==> src/rtl/regfile_wb_arbiter.sv <==
// rtl/regfile_wb_arbiter.sv - two-source writeback arbiter for the register-file write port
//
// Purpose:
//   Merges two writeback sources onto the single register-file write port.
//   src0 carries ALU results and src1 carries memory loads.
//   Each source feeds a one-entry holding buffer through a valid/ready handshake.
//   An arbiter, round-robin or fixed priority, drains the buffers through a
//   three-state sequencer (IDLE -> SETUP -> PULSE). The register file commits on
//   transitions of regWrite, so writeReg/writeData are loaded one full cycle
//   before the strobe rises, and they hold while it is high.
//
// Ports:
//   clk                      rising-edge clock
//   reset                    synchronous, active-high
//   src0_valid/ready/reg/data  ALU writeback handshake and payload
//   src1_valid/ready/reg/data  load writeback handshake and payload
//   writeReg, writeData      register-file write index and data (registered)
//   regWrite                 register-file write strobe, one-cycle pulse (registered)
//   busy                     sequencer active or a holding buffer occupied
//   wr_count                 completed write pulses, wraps at 16 bits

module regfile_wb_arbiter #(
    parameter int ADDR_W     = 5,
    parameter int DATA_W     = 32,
    parameter int FIXED_PRIO = 0
) (
    input  logic              clk,
    input  logic              reset,
    input  logic              src0_valid,
    output logic              src0_ready,
    input  logic [ADDR_W-1:0] src0_reg,
    input  logic [DATA_W-1:0] src0_data,
    input  logic              src1_valid,
    output logic              src1_ready,
    input  logic [ADDR_W-1:0] src1_reg,
    input  logic [DATA_W-1:0] src1_data,
    output logic [ADDR_W-1:0] writeReg,
    output logic [DATA_W-1:0] writeData,
    output logic              regWrite,
    output logic              busy,
    output logic [15:0]       wr_count
);

    localparam logic [1:0] IDLE  = 2'd0;
    localparam logic [1:0] SETUP = 2'd1;
    localparam logic [1:0] PULSE = 2'd2;

    logic [1:0]        state;

    logic              buf0Full;
    logic [ADDR_W-1:0] buf0Reg;
    logic [DATA_W-1:0] buf0Data;
    logic              buf1Full;
    logic [ADDR_W-1:0] buf1Reg;
    logic [DATA_W-1:0] buf1Data;

    // Set when src1 should win the next tie; cleared at reset so src0 is favoured first.
    logic              rrFavour1;

    logic [15:0]       wrCount;

    logic              pick1;
    logic              grant0;
    logic              grant1;
    logic              anyGrant;
    logic [ADDR_W-1:0] grantReg;
    logic [DATA_W-1:0] grantData;

    // Arbitration. A grant is issued only in IDLE, so a full sequence costs three
    // cycles. Grants come straight from the buffer flags, which lets a granted
    // buffer take a new entry on the same edge.
    always_comb begin
        pick1     = 1'b0;
        grant0    = 1'b0;
        grant1    = 1'b0;
        anyGrant  = 1'b0;
        grantReg  = buf0Reg;
        grantData = buf0Data;

        if (FIXED_PRIO != 0) begin
            pick1 = buf1Full && !buf0Full;
        end else begin
            pick1 = buf1Full && (!buf0Full || rrFavour1);
        end

        if (state == IDLE) begin
            grant1 = pick1;
            grant0 = buf0Full && !pick1;
        end
        anyGrant = grant0 || grant1;

        if (grant1) begin
            grantReg  = buf1Reg;
            grantData = buf1Data;
        end
    end

    assign src0_ready = !buf0Full || grant0;
    assign src1_ready = !buf1Full || grant1;
    assign busy       = (state != IDLE) || buf0Full || buf1Full;
    assign wr_count   = wrCount;

    // Holding buffers. Acceptance takes precedence over grant-empty, so a buffer
    // that is drained and refilled on the same edge stays full with the new entry.
    always_ff @(posedge clk) begin
        if (reset) begin
            buf0Full <= 1'b0;
            buf0Reg  <= '0;
            buf0Data <= '0;
            buf1Full <= 1'b0;
            buf1Reg  <= '0;
            buf1Data <= '0;
        end else begin
            if (src0_valid && src0_ready) begin
                buf0Full <= 1'b1;
                buf0Reg  <= src0_reg;
                buf0Data <= src0_data;
            end else if (grant0) begin
                buf0Full <= 1'b0;
            end

            if (src1_valid && src1_ready) begin
                buf1Full <= 1'b1;
                buf1Reg  <= src1_reg;
                buf1Data <= src1_data;
            end else if (grant1) begin
                buf1Full <= 1'b0;
            end
        end
    end

    // Round-robin pointer. Every grant moves it, including grants to r0 that
    // produce no pulse.
    always_ff @(posedge clk) begin
        if (reset) begin
            rrFavour1 <= 1'b0;
        end else if (anyGrant) begin
            rrFavour1 <= grant0;
        end
    end

    // Write sequencer. The address and data are loaded only on the IDLE->SETUP
    // edge, so they are settled a full cycle before regWrite rises. A grant
    // targeting r0 drops the entry and stays in IDLE.
    always_ff @(posedge clk) begin
        if (reset) begin
            state     <= IDLE;
            writeReg  <= '0;
            writeData <= '0;
            regWrite  <= 1'b0;
            wrCount   <= 16'd0;
        end else begin
            case (state)
                IDLE: begin
                    regWrite <= 1'b0;
                    if (anyGrant && (grantReg != '0)) begin
                        writeReg  <= grantReg;
                        writeData <= grantData;
                        state     <= SETUP;
                    end
                end
                SETUP: begin
                    regWrite <= 1'b1;
                    state    <= PULSE;
                end
                PULSE: begin
                    regWrite <= 1'b0;
                    wrCount  <= wrCount + 16'd1;
                    state    <= IDLE;
                end
                default: begin
                    regWrite <= 1'b0;
                    state    <= IDLE;
                end
            endcase
        end
    end

endmodule
==> config.mk <==
export PLATFORM = asap7
export DESIGN_NAME = regfile_wb_arbiter
export DESIGN_NICKNAME = d
export VERILOG_FILES = /design/src/rtl/regfile_wb_arbiter.sv
export SDC_FILE = /design/constraint.sdc
export NUM_CORES = 1
export LEC_CHECK = 0
export ABC_AREA = 1
export BUFFER_PORTS_ARGS = -buffer_cell BUFx4_ASAP7_75t_R
export CAP_MARGIN = 20
export CORE_AREA = 1 1 13.4 13.6
export CORNER = BC
export CTS_CLUSTER_DIAMETER = 15
export DETAILED_ROUTE_END_ITERATION = 8
export DIE_AREA = 0 0 14.4 14.6
export PLACE_DENSITY = 0.94
export SYNTH_ARGS = -nofsm -noshare
export SYNTH_HDL_FRONTEND = slang
export SYNTH_SLANG_ARGS = --single-unit
==> constraint.sdc <==
# times in ps, capacitances in fF
create_clock -name clk -period 486 [get_ports clk]
set_input_delay 145.8 -clock clk [delete_from_list [all_inputs] [get_ports clk]]
set_output_delay 145.8 -clock clk [all_outputs]
set_load 0.5 [all_outputs]
== Word-level counts from Yosys, hierarchy flattened ==
Index checks and enable logic that the tools add are counted.

* $add $sub $neg: 1
* Equal/unequal tests: 3
* Muxes and demuxes: 11
* Reductions and logical operators: 20

{| class="wikitable"
|+ Operator list
! cell !! count
|-
| $mux 32 || 1
|-
| $add 16x1->16 const B || 1
|-
| $mux 1 || 7
|-
| $logic_or 1x1->1 || 6
|-
| $reduce_bool 2->1 || 3
|-
| $logic_and 1x1->1 || 5
|-
| $mux 5 || 1
|-
| $reduce_bool 5->1 || 1
|-
| $pmux 2 s2 || 1
|-
| $logic_not 1->1 || 3
|-
| $eq 2x1->1 const B || 1
|-
| $eq 2x2->1 const B || 1
|-
| $logic_not 2->1 || 1
|-
| $mux 2 || 1
|-
| $ne 2x1->1 const B || 1
|-
| $reduce_and 2->1 || 1
|}

* Register bits: 133
* Bits of input ports: 78
* Output and inout bits: 57
* Logic and storage cells: 47

== Depth between registers and ports, before layout ==
Gate-level depths: netlist of the first run.

* Depth after elaboration: 10
* Depth in mapped cells: 11
* Gate-level depth less buffers: 10

== Least setup slack after synthesis of the first run ==
Ideal clock, no wire load.

* Path type: register -> output
* Start: register state[1]
* End: output port src0_ready
* Data arrival time: 119.0 ps
* Slack: 221.2 ps
* Stages on the path, launching flop included: 5
* Cells stage by stage: DFFHQNx1 -> AND2x4 -> BUFx3 -> AO21x1 -> BUFx3

* Word-level cells in the longest chain between the ends: 3

{| class="wikitable"
|+ RTL lines
! item !! line !! RTL
|-
| start: declaration || 48 || <nowiki>logic [1:0] state;</nowiki>
|-
| start signal: assignment || 147 || <nowiki>state <= IDLE;</nowiki>
|-
| start signal: assignment || 159 || <nowiki>state <= SETUP;</nowiki>
|-
| start signal: assignment || 164 || <nowiki>state <= PULSE;</nowiki>
|-
| $logic_not 2->1 || 86 || <nowiki>if (state == IDLE) begin</nowiki>
|-
| $mux 1 || 86 ||
|-
| $logic_or 1x1->1 || 98 || <nowiki>assign src0_ready = !buf0Full || grant0;</nowiki>
|-
| end: declaration || 30 || <nowiki>output logic src0_ready,</nowiki>
|}

Every way passes these cells.

== Worst setup path in the final report of the first run ==
* Start: register buf0Full
* End: output port src0_ready

* Word-level cells in the longest chain between the ends: 7

{| class="wikitable"
|+ RTL lines
! item !! line !! RTL
|-
| start: declaration || 50 || <nowiki>logic buf0Full;</nowiki>
|-
| start signal: assignment || 107 || <nowiki>buf0Full <= 1'b0;</nowiki>
|-
| start signal: assignment || 115 || <nowiki>buf0Full <= 1'b1;</nowiki>
|-
| start signal: assignment || 119 || <nowiki>buf0Full <= 1'b0;</nowiki>
|-
| $logic_not 1->1 || 83, 98 ||
|-
| $logic_or 1x1->1 || 83 || <nowiki>pick1 = buf1Full && (!buf0Full || rrFavour1);</nowiki>
|-
| $logic_and 1x1->1 || 83 ||
|-
| $logic_not 1->1 || 88 || <nowiki>grant0 = buf0Full && !pick1;</nowiki>
|-
| $logic_and 1x1->1 || 88 ||
|-
| $mux 1 || 86 ||
|-
| $logic_or 1x1->1 * || 98 ||
|}

Every way passes the cells marked *; elsewhere a longest branch is shown, timed or not.

==> results of run 1 <==
==> sequential cells by signal (all words and copies together) (netlist names) <==
register   cells
writeReg       5
writeData     32
rrFavour1      1
buf0Data      32
buf1Data      32
state          2
wr_count      16
buf1Reg        5
buf1Full       1
buf0Full       1
regWrite       1
buf0Reg        5
==> worst paths after layout <==
path                             from                         end  slack (ps)  cells after the start
max             buf0Full$_SDFFE_PP0P_                  src0_ready         114                      6
min          wr_count[1]$_SDFFE_PP0P_    wr_count[1]$_SDFFE_PP0P_          46                      1
min reg2reg  wr_count[1]$_SDFFE_PP0P_    wr_count[1]$_SDFFE_PP0P_          46                      1
max reg2reg     buf0Full$_SDFFE_PP0P_  writeData[24]$_SDFFE_PP0P_         138                     12
==> kinds of logic after synthesis <==
family	after synthesis	share of synthesized area
AOI/OAI and AO/OA	204	0.248
buffers and inverters	122	0.0897
DFF	133	0.427
and+or+nand+nor	206	0.236
==> cell usage after synthesis <==
cell type  number  area, um2
BUFx2          31       2.26
AOI211x1        1      0.175
BUFx5           2      0.233
INVx1          68       2.97
BUFx12f         2      0.525
INVx2           4      0.233
OR2x2           1     0.0875
AND2x4         14       2.04
NOR2x1         16       1.40
AND2x2         26       2.27
NAND2x1        96       8.40
NAND3x1         5      0.802
NOR3x1          3      0.481
AOI21x1         7      0.816
AOI221x1        1      0.204
BUFx6f          9       1.31
OA211x2        76       8.86
DFFHQNx1      133       38.8
NAND2x2         2      0.292
AO21x1         45       3.94
OR4x1           1      0.102
OAI21x1        68       7.93
BUFx3           3      0.262
OA21x2          6      0.612
BUFx4f          3      0.350
AND3x1         10      0.875
NOR2x2         32       4.67
==> area by class of cell <==
class	instances	area [um2]	share of cell area
repair buffers	142	14.6	0.135
inverters	72	3.22	0.0298
multi-input cells	410	44.0	0.407
flip-flops and latches	133	38.8	0.359
well taps	92	2.68	0.0248
clock buffers	29	4.69	0.0434
clock inverters	2	0.146	0.00135
==> routing by layer <==
| layer | GRT usage | up-vias |
|---|---|---|
| M7 | 0 | - |
| M6 | 0 | 0 |
| M5 | 0.0387 | 0 |
| M4 | 0.0365 | 86 |
| M3 | 0.207 | 329 |
| M2 | 0.217 | 3207 |
| M1 | - | 2408 |
==> critical path, delay by kind of cell, from the launching register on <==
family	cells	cell delay [ps]
buffers and inverters	4	84
DFF	1	41
AOI/OAI and AO/OA	2	38
==> metrics by stage <==
step	cell area [um2]	instances	power, mW	util	hold WS (ps)
2_1_floorplan	90.9	665	0.785	-	42.2
3_3_place_gp	103	849	0.842	0.672	43.8
3_5_place_dp	103	849	0.849	0.672	44.1
4_1_cts	108	880	1.26	0.704	45.1
5_1_grt	108	880	1.29	0.704	47.8
6_report	108	880	1.25	0.704	45.6
==> power breakdown <==
group	total (mW)	leakage [nW]	internal (mW)	switching (mW)
combinational	0.330	42.4	0.173	0.157
sequential	0.509	21.5	0.478	0.0316
clock	0.414	4.33	0.256	0.158
total	1.25	68.2	0.907	0.346
==> placed cells by master (no fill, tap or decap), types with 2 or more instances in the layout <==
cell type  netlist  layout
AND2x2          26      26
AND2x4          14      14
AND3x1          10      10
AO21x1          45      45
AOI21x1          7       7
BUFx10           0      16
BUFx12           0       2
BUFx2           31       7
BUFx3            3       5
BUFx4            0     135
BUFx4f           3       3
BUFx6f           9       3
DFFHQNx1       133     133
INVx1           68      67
INVx2            4       5
INVx3            0       2
NAND2x1         96      95
NAND2x2          2       3
NAND3x1          5       5
NOR2x1          16      16
NOR2x2          32      32
NOR3x1           3       3
OA211x2         76      76
OA21x2           6       6
OAI21x1         68      68
==> impl_metrics.toml, run 1 <==
[status]
outcome = "finished, final reports clean"

[cts]
cts_root_buf = "BUFx4"
cts_buffers = 17
clkSinkCount = 133
post_cts_resized = 0
clkLatencyLatePin_ps = 60
cts_tree = "built"
clk_pin_slew_ps = 11
htree_levels = 4
cts_hold_repair.buffers = 0
cts_setup_buffers = 0
cts_buffer_depth = 2

[drt]
ant_nets = 0
dr_wl_m4_um = 161
wl_per_cell_um = 1.97
viasPerCell = 6.85
vias = 6030
route.detailed.drc = 0
wl_m3_um = 867
m2Wirelength_um = 621
top_layer_used = "M5"
drt_iter0_markers = 104
dr.pass1.iters = 3
wl_um = 1730

[placed_design]
place.gp.congestion = 0.555
portBuffers = 134
pre_cts_ws_ps = 135
hpwl_um = 1230

[sta]
tns_ps = 0
setup_slack_ps = 114
fin_crit_sh = 0.765
tightestPinTransition_ps = 159
max-slew-margin-rel = 0.503
rsz0062_at_grt = "no"
fin_skew_ps = 3.21
hold_viol_final = 0
max_freq_ghz = 2.69
fin_crit_ps = 372
setup_viol = 0
slew_viol_final = 0

[global_route]
overflow = 0
grt_pass1_wl_um = 2810
grtUsageTotal = 0.103
grt_max_degree = 78
grt_pass1_vias = 6007

[setup_path]
crit_arrival_ps = 226
crit_path_end_kind = "output pin"
path_cells = "INVx2 -> AOI21x1 -> BUFx3 -> INVx2 -> AO21x1 -> BUFx4"
critPathMaxStageDelay_ps = 41
critPathMostFrequentCell = "INVx2"
cp_max_fo = 38
critPathLaunchType = "flip-flop"
path_class = "flip-flop to output pin"
slowest_stage = "DFFHQNx1"
cp_data_required_time_ps = 340

[pwr]
ir_worst_vdd_v = 0.00356
powerDensity_mw_per_mm2 = 11600
p_leak_nw = 68.2

[synthesis]
syn-cell-area_um2 = 90.9
ys_seq_area_frac = 0.427
synth_warnings = 1
synth_seq_cells = 133
synth_nets = 743
syn_avg_cell_area_um2 = 0.137
ys_types = 27
syn_inst = 665

[die]
io-pin-count = 135
coreArea_um2 = 154
die_y_um = 14.6
die_area_um2 = 210
dieWidth_um = 14.4
initial_core_util = 0.592
rows = 46

[cells_and_area]
drive_gt1_frac = 0.426
fillers = 714
area_growth_pct = 18.9
layout.nets = 854
num_antenna_cells = 0

[hold_path]
hold_class = "flip-flop to flip-flop"

[run]
maxCapViolCount = 0
Note: power is estimated with default switching activity, not from simulation.
==> run 2: changes to the inputs <==
--- a/config.mk
+++ b/config.mk
@@ -8,12 +8,12 @@
 export ABC_AREA = 1
 export BUFFER_PORTS_ARGS = -buffer_cell BUFx4_ASAP7_75t_R
 export CAP_MARGIN = 20
-export CORE_AREA = 1 1 13.4 13.6
+export CORE_AREA = 1 1 13.9 14.1
 export CORNER = BC
 export CTS_CLUSTER_DIAMETER = 15
 export DETAILED_ROUTE_END_ITERATION = 8
-export DIE_AREA = 0 0 14.4 14.6
-export PLACE_DENSITY = 0.94
+export DIE_AREA = 0 0 14.9 15.1
+export PLACE_DENSITY = 0.88
 export SYNTH_ARGS = -nofsm -noshare
 export SYNTH_HDL_FRONTEND = slang
 export SYNTH_SLANG_ARGS = --single-unit
==> constraint.sdc (replaced) <==
# times in ps, capacitances in fF
create_clock -name clk -period 360 [get_ports clk]
set_input_delay 108 -clock clk [delete_from_list [all_inputs] [get_ports clk]]
set_output_delay 108 -clock clk [all_outputs]
set_load 0.5 [all_outputs]
==> run 2 against run 1 <==
Net effect:
- sequential share of layout area fell by 0.42 points
- sequential power increased by 35%
- core utilization shrank 4.7 points
- combinational power up 36%
- count of clock-buffer cells in the layout shrank 6
- clock skew grew 1.1 ps
- power rose by 41%
- via count rose by 1.2%
- hold slack worse by 0.89 ps
- critical path depth stayed put
- design area is 1.2% higher
- critical endpoint unchanged
==> impl_metrics.toml, run 2 (same netlist as run 1, synthesis figures left out) <==
[status]
outcome = "finished, final reports clean"

[cells_and_area]
drive_gt1_frac = 0.430
area_growth_pct = 20.3
final_common_cell = "BUFx4"
reg.largest.list = "buf0Data x32, buf1Data x32, writeData x32"
num_antenna_cells = 0
layout.nets = 860
mostFrequentLayoutCells = "BUFx4, DFFHQNx1, NAND2x1, OA211x2, OAI21x1"

[die]
initial_core_util = 0.546
die_area_um2 = 225
rows = 48
io-pin-count = 135
coreArea_um2 = 167
dieWidth_um = 14.9
die_y_um = 15.1

[sta]
holdWs_ps = 44.8
fin_skew_ps = 4.31
hold_viol_final = 0
fin_crit_ps = 346
max_freq_ghz = 2.89
max-slew-margin-rel = 0.434
tns_ps = 0
rsz0062_at_grt = "no"
tightestPinTransition_ps = 181
setup_viol = 0
fin_crit_sh = 0.961
setup_slack_ps = 14.0
slew_viol_final = 0

[drt]
viasPerCell = 6.85
dr.pass1.iters = 3
wl_um = 1780
drt_iter0_markers = 133
route.detailed.drc = 0
ant_nets = 0
vias = 6101
wl_per_cell_um = 1.99

[pwr]
ir_worst_vdd_v = 0.00433
p_leak_nw = 69.4
powerDensity_mw_per_mm2 = 16100

[hold_path]
hold_class = "flip-flop to flip-flop"
hp-start = "wr_count[1]$_SDFFE_PP0P_"
whs_endpoint = "wr_count[1]$_SDFFE_PP0P_"
hold-path-cell-count = 1

[placed_design]
place.gp.congestion = 0.551
hpwl_um = 1240
portBuffers = 134
pre_cts_ws_ps = 53.8

[setup_path]
critPathMostFrequentCell = "INVx2"
reg2regPathDepth = 10
rrSetupSlack_ps = 64
crit_path_end_kind = "output pin"
worstReg2RegEnd = "writeData[14]$_SDFFE_PP0P_"
critPathLaunchType = "flip-flop"
cp_max_fo = 37
slowest_stage = "DFFHQNx1"
r2r-start = "state[1]$_SDFFE_PP0P_"
cp_data_required_time_ps = 252
critPathMaxStageDelay_ps = 42
path_class = "flip-flop to output pin"
path_cells = "INVx2 -> AOI21x1 -> BUFx4f -> INVx2 -> AO21x1 -> BUFx4"
crit_arrival_ps = 238

[global_route]
grt_pass1_wl_um = 2870
grt_pass1_vias = 5897
overflow = 0
grt_max_degree = 76
grtUsageTotal = 0.0983

[cts]
cts_root_buf = "BUFx4"
clk_pin_slew_ps = 12
clkSinkCount = 133
cts_hold_repair.buffers = 0
clkLatencyLatePin_ps = 62
cts_tree = "built"
cts_buffers = 17
cts_buffer_depth = 2
htree_levels = 4

[run]
maxCapViolCount = 0
run 2: cell count changes in the layout (fill, tap and decap cells not counted):
cell / change
BUFx12: -1
BUFx24: +2
BUFx6f: -1
INVx5: +1
INVx3: +5
INVx6: +1
NAND2x1: +1
BUFx3: +5
BUFx2: -6
run 2: final cells by class:
type                       count  area (um2)
timing repair buffer         147        15.0
tap                           96        2.80
clock buffer                  23        4.78
clock inverter                 9       0.729
inverter                      72        3.22
fill                         806        57.2
sequential                   133        38.8
multi-input combinational    411        44.1
run 2: per-layer routing:
layer,wire length [um],GRT usage,up-vias
M1,-,-,2422
M2,668,0.209,3261
M3,885,0.197,336
M4,151,0.0424,82
M5,70,0.0314,0
M6,0,0,0
M7,0,0,-
run 2: worst max-delay path: cells and delay by family (launching register included):
family | cells | cell delay [ps]
flops | 1 | 42
compound gates | 2 | 48
buf+inv | 4 | 83
run 2: repair_timing:
action / in CTS / in global routing
setup buffers: 0 / 3
cloned: 1 / 0
resized for setup: 0 / 2
setup endpoints to repair: 1 / 2
pin swaps: 1 / 1
run 2: worst max-delay path by stage:
stage	from	endpoint	slack, ps	cells after the start
global route	buf0Full$_SDFFE_PP0P_	src0_ready	5	6
global placement	state[1]$_SDFFE_PP0P_	src1_ready	56	5
floorplan	state[1]$_SDFFE_PP0P_	src0_ready	133	4
CTS	state[1]$_SDFFE_PP0P_	src1_ready	4	5
finish	buf0Full$_SDFFE_PP0P_	src0_ready	14	6
detailed placement	state[1]$_SDFFE_PP0P_	writeData[16]$_SDFFE_PP0P_	54	9
run 2: through the flow:
stage	power, mW	cell area, um2	utilization	std cells
floorplan	1.06	90.9	-	665
global placement	1.14	103	0.621	855
detailed placement	1.15	103	0.621	855
CTS	1.76	109	0.655	888
global route	1.80	109	0.657	891
finish	1.76	109	0.657	891
run 2: where the power goes:
| group | switching, mW | leakage (nW) | total, mW | internal, mW |
|---|---|---|---|---|
| Sequential | 0.0433 | 21.5 | 0.688 | 0.644 |
| Clock | 0.241 | 5.09 | 0.626 | 0.385 |
| Combinational | 0.213 | 42.9 | 0.448 | 0.236 |
| Total | 0.496 | 69.4 | 1.76 | 1.27 |
==> run 3: changes to the inputs <==
==> config.mk (replaced) <==
export PLATFORM = asap7
export DESIGN_NAME = regfile_wb_arbiter
export DESIGN_NICKNAME = d
export VERILOG_FILES = /design/src/rtl/regfile_wb_arbiter.sv
export SDC_FILE = /design/constraint.sdc
export NUM_CORES = 1
export LEC_CHECK = 0
export BUFFER_PORTS_ARGS = -buffer_cell BUFx4_ASAP7_75t_R
export CAP_MARGIN = 20
export CORE_AREA = 1 1 14 14.2
export CORNER = BC
export CTS_CLUSTER_DIAMETER = 15
export DETAILED_ROUTE_END_ITERATION = 8
export DIE_AREA = 0 0 15 15.2
export PLACE_DENSITY = 0.9
export SYNTH_ARGS = -nofsm -noshare
export SYNTH_HDL_FRONTEND = slang
export SYNTH_SLANG_ARGS = --single-unit
==> run 3 against run 2 <==
Net effect:
- sequential cell count did not move
- first-iteration DRC count fell by 27%
- die area rose by 1.3%
- power fell by 11%
- fmax rose by 11%
- non-clock buffer count rose by 3
- largest cell class unchanged
==> impl_metrics.toml, run 3 <==
[sta]
setup_viol = 0
hold_viol_final = 0
fin_skew_ps = 3.70
fin_crit_ps = 310
slew_viol_final = 0
tightestPinTransition_ps = 139
max_freq_ghz = 3.22
tns_ps = 0
rsz0062_at_grt = "no"
fin_crit_sh = 0.862
max-slew-margin-rel = 0.565

[setup_path]
critPathLaunchType = "flip-flop"
reg2regPathDepth = 7
worstReg2RegEnd = "buf1Data[1]$_SDFFE_PP0P_"
r2r-start = "state[1]$_SDFFE_PP0P_"
crit_arrival_ps = 202
path_class = "flip-flop to output pin"
startpoint = "state[1]$_SDFFE_PP0P_"
cp_max_fo = 8
rrSetupSlack_ps = 60
crit_end = "src1_ready"
cp_data_required_time_ps = 252
crit_path_end_kind = "output pin"

[cts]
clk_pin_slew_ps = 12
cts_buffers = 17
cts_buffer_depth = 2
clkLatencyLatePin_ps = 62
htree_levels = 4
cts_root_buf = "BUFx4"
post_cts_resized = 0
clkSinkCount = 133
cts_tree = "built"

[placed_design]
hpwl_um = 1350
portBuffers = 134
place.gp.congestion = 0.567
dp.cells = 839

[cells_and_area]
multiInputGateArea_um2 = 47.5
layout.nets = 841
final_common_cell = "BUFx4"
area_growth_pct = 19.8
mostFrequentLayoutCells = "BUFx4, DFFHQNx1, NAND2x1, OA211x2, OR2x2"
regArea_um2 = 38.8
final_cells = 872
drive_gt1_frac = 0.540
reg.largest.list = "buf0Data x32, buf1Data x32, writeData x32"
num_antenna_cells = 0
fillers = 779

[global_route]
grtUsageTotal = 0.102
overflow = 0
grt_pass1_vias = 6133
grt_max_degree = 60
grt_pass1_wl_um = 3000

[synthesis]
yosys-top-cells-count = "DFFHQNx1, NAND2x1, OA211x2, OR2x2, INVx1"
synth_nets = 740
yosysTopAreaCell = "DFFHQNx1"
ys_seq_area_frac = 0.411
synth.most_common_cell = "DFFHQNx1"
ys_types = 27
syn-cell-area_um2 = 94.3
synth_warnings = 1
syn_avg_cell_area_um2 = 0.142
syn_inst = 662
synth_top_area_frac = 0.411
synthArstFlopShare = 0
synth_seq_cells = 133
synth.area.top_cells = "DFFHQNx1, OA211x2, OA31x2"
ys.flop_type = "DFFHQNx1"

[pwr]
p_leak_nw = 74.8
swShare = 0.265
switchingPower_uw = 414
powerDensity_mw_per_mm2 = 13800
seqPwrFrac = 0.410
ir_worst_vdd_v = 0.00451
power_frac_clock = 0.403
p_comb_frac = 0.187
intPower_mw = 1.15

[drt]
vias = 6463
drt_iter0_markers = 97
viasPerCell = 7.41
ant_nets = 0
route.detailed.drc = 0
wl_per_cell_um = 2.17
wl_um = 1890
dr.pass1.iters = 4

[hold_path]
hold_class = "flip-flop to flip-flop"
hold-path-cell-count = 2

[die]
die_y_um = 15.2
coreArea_um2 = 168
io-pin-count = 135
initial_core_util = 0.562
die_area_um2 = 228
rows = 48
dieWidth_um = 15

[run]
maxCapViolCount = 0

[status]
outcome = "finished, final reports clean"
## run 3: cell types whose count changed in the layout (fill, tap and decap cells not counted), moves of 13 or more
cell and change:
NAND2x1 -14, OR2x2 +74, AND2x2 -21, AO21x1 -43
AND2x4 -14, OA31x2 +34, NOR2x2 -32, OA21x2 +29
NOR2x1 -13, AOI221x1 +33, OAI21x1 -59
## run 3: worst min path at each step
| stage | from | slack [ps] | end |
|---|---|---|---|
| floorplan | wr_count[14]$_SDFFE_PP0P_ | 44 | wr_count[15]$_SDFFE_PP0P_ |
| global placement | wr_count[14]$_SDFFE_PP0P_ | 45 | wr_count[15]$_SDFFE_PP0P_ |
| detailed placement | writeReg[2]$_SDFFE_PP0P_ | 47 | writeReg[2]$_SDFFE_PP0P_ |
| CTS | writeReg[2]$_SDFFE_PP0P_ | 48 | writeReg[2]$_SDFFE_PP0P_ |
| global route | writeReg[3]$_SDFFE_PP0P_ | 50 | writeReg[3]$_SDFFE_PP0P_ |
| finish | writeReg[2]$_SDFFE_PP0P_ | 48 | writeReg[2]$_SDFFE_PP0P_ |
## run 3: cell type report
type,count,share of cell area
repair buffers,150,0.138
clock buffers,24,0.0430
flip-flops and latches,133,0.343
multi-input cells,400,0.421
well taps,96,0.0248
clock inverters,8,0.00620
inverters,61,0.0237
## run 3: critical path, cell delays in order (launching register included)
cell,delay (ps)
DFFHQNx1,55
NAND2x1,28
AOI211x1,16
OR2x2,23
BUFx4,19
## run 3: logic make-up after synthesis
kind of cell,Yosys count,synth area share
DFF,133,0.411
buffers and inverters,129,0.0856
xor gates and xnor gates,5,0.00850
and+or+nand+nor,198,0.187
AOI/OAI and AO/OA,197,0.307
## run 3: timing repair
action                     in CTS  in global routing
hold buffers                    0                  0
setup endpoints to repair       1                  0
setup buffers                   1                  0
## run 3: routing by layer
metal,wire (um),global-route usage,up-vias
M2,711,0.223,3500
M1,-,-,2500
M5,88,0.0373,0
M4,181,0.0378,77
M7,0,0,-
M3,909,0.200,386
M6,0,0,0
## run 3: power by group through the flow
stage                     Clock [mW]  Combinational (mW)  Sequential (mW)
final                          0.630               0.291            0.640
after floorplan                    0               0.228            0.651
after CTS                      0.631               0.292            0.640
after global routing           0.650               0.304            0.642
after detailed placement           0               0.290            0.655
after global placement             0               0.285            0.655
## run 3: per-stage QoR
stage               area [um2]  worst slack [ps]   util  hold slack (ps)  total power [mW]
detailed placement         107              48.8  0.639             47.1             0.945
global placement           107              57.8  0.639             45.2             0.940
finish                     113              49.7  0.673             47.7              1.56
CTS                        113              48.7  0.673             48.0              1.56
floorplan                 94.3               112      -             44.2             0.878
global route               113              40.1  0.673             50.0              1.60
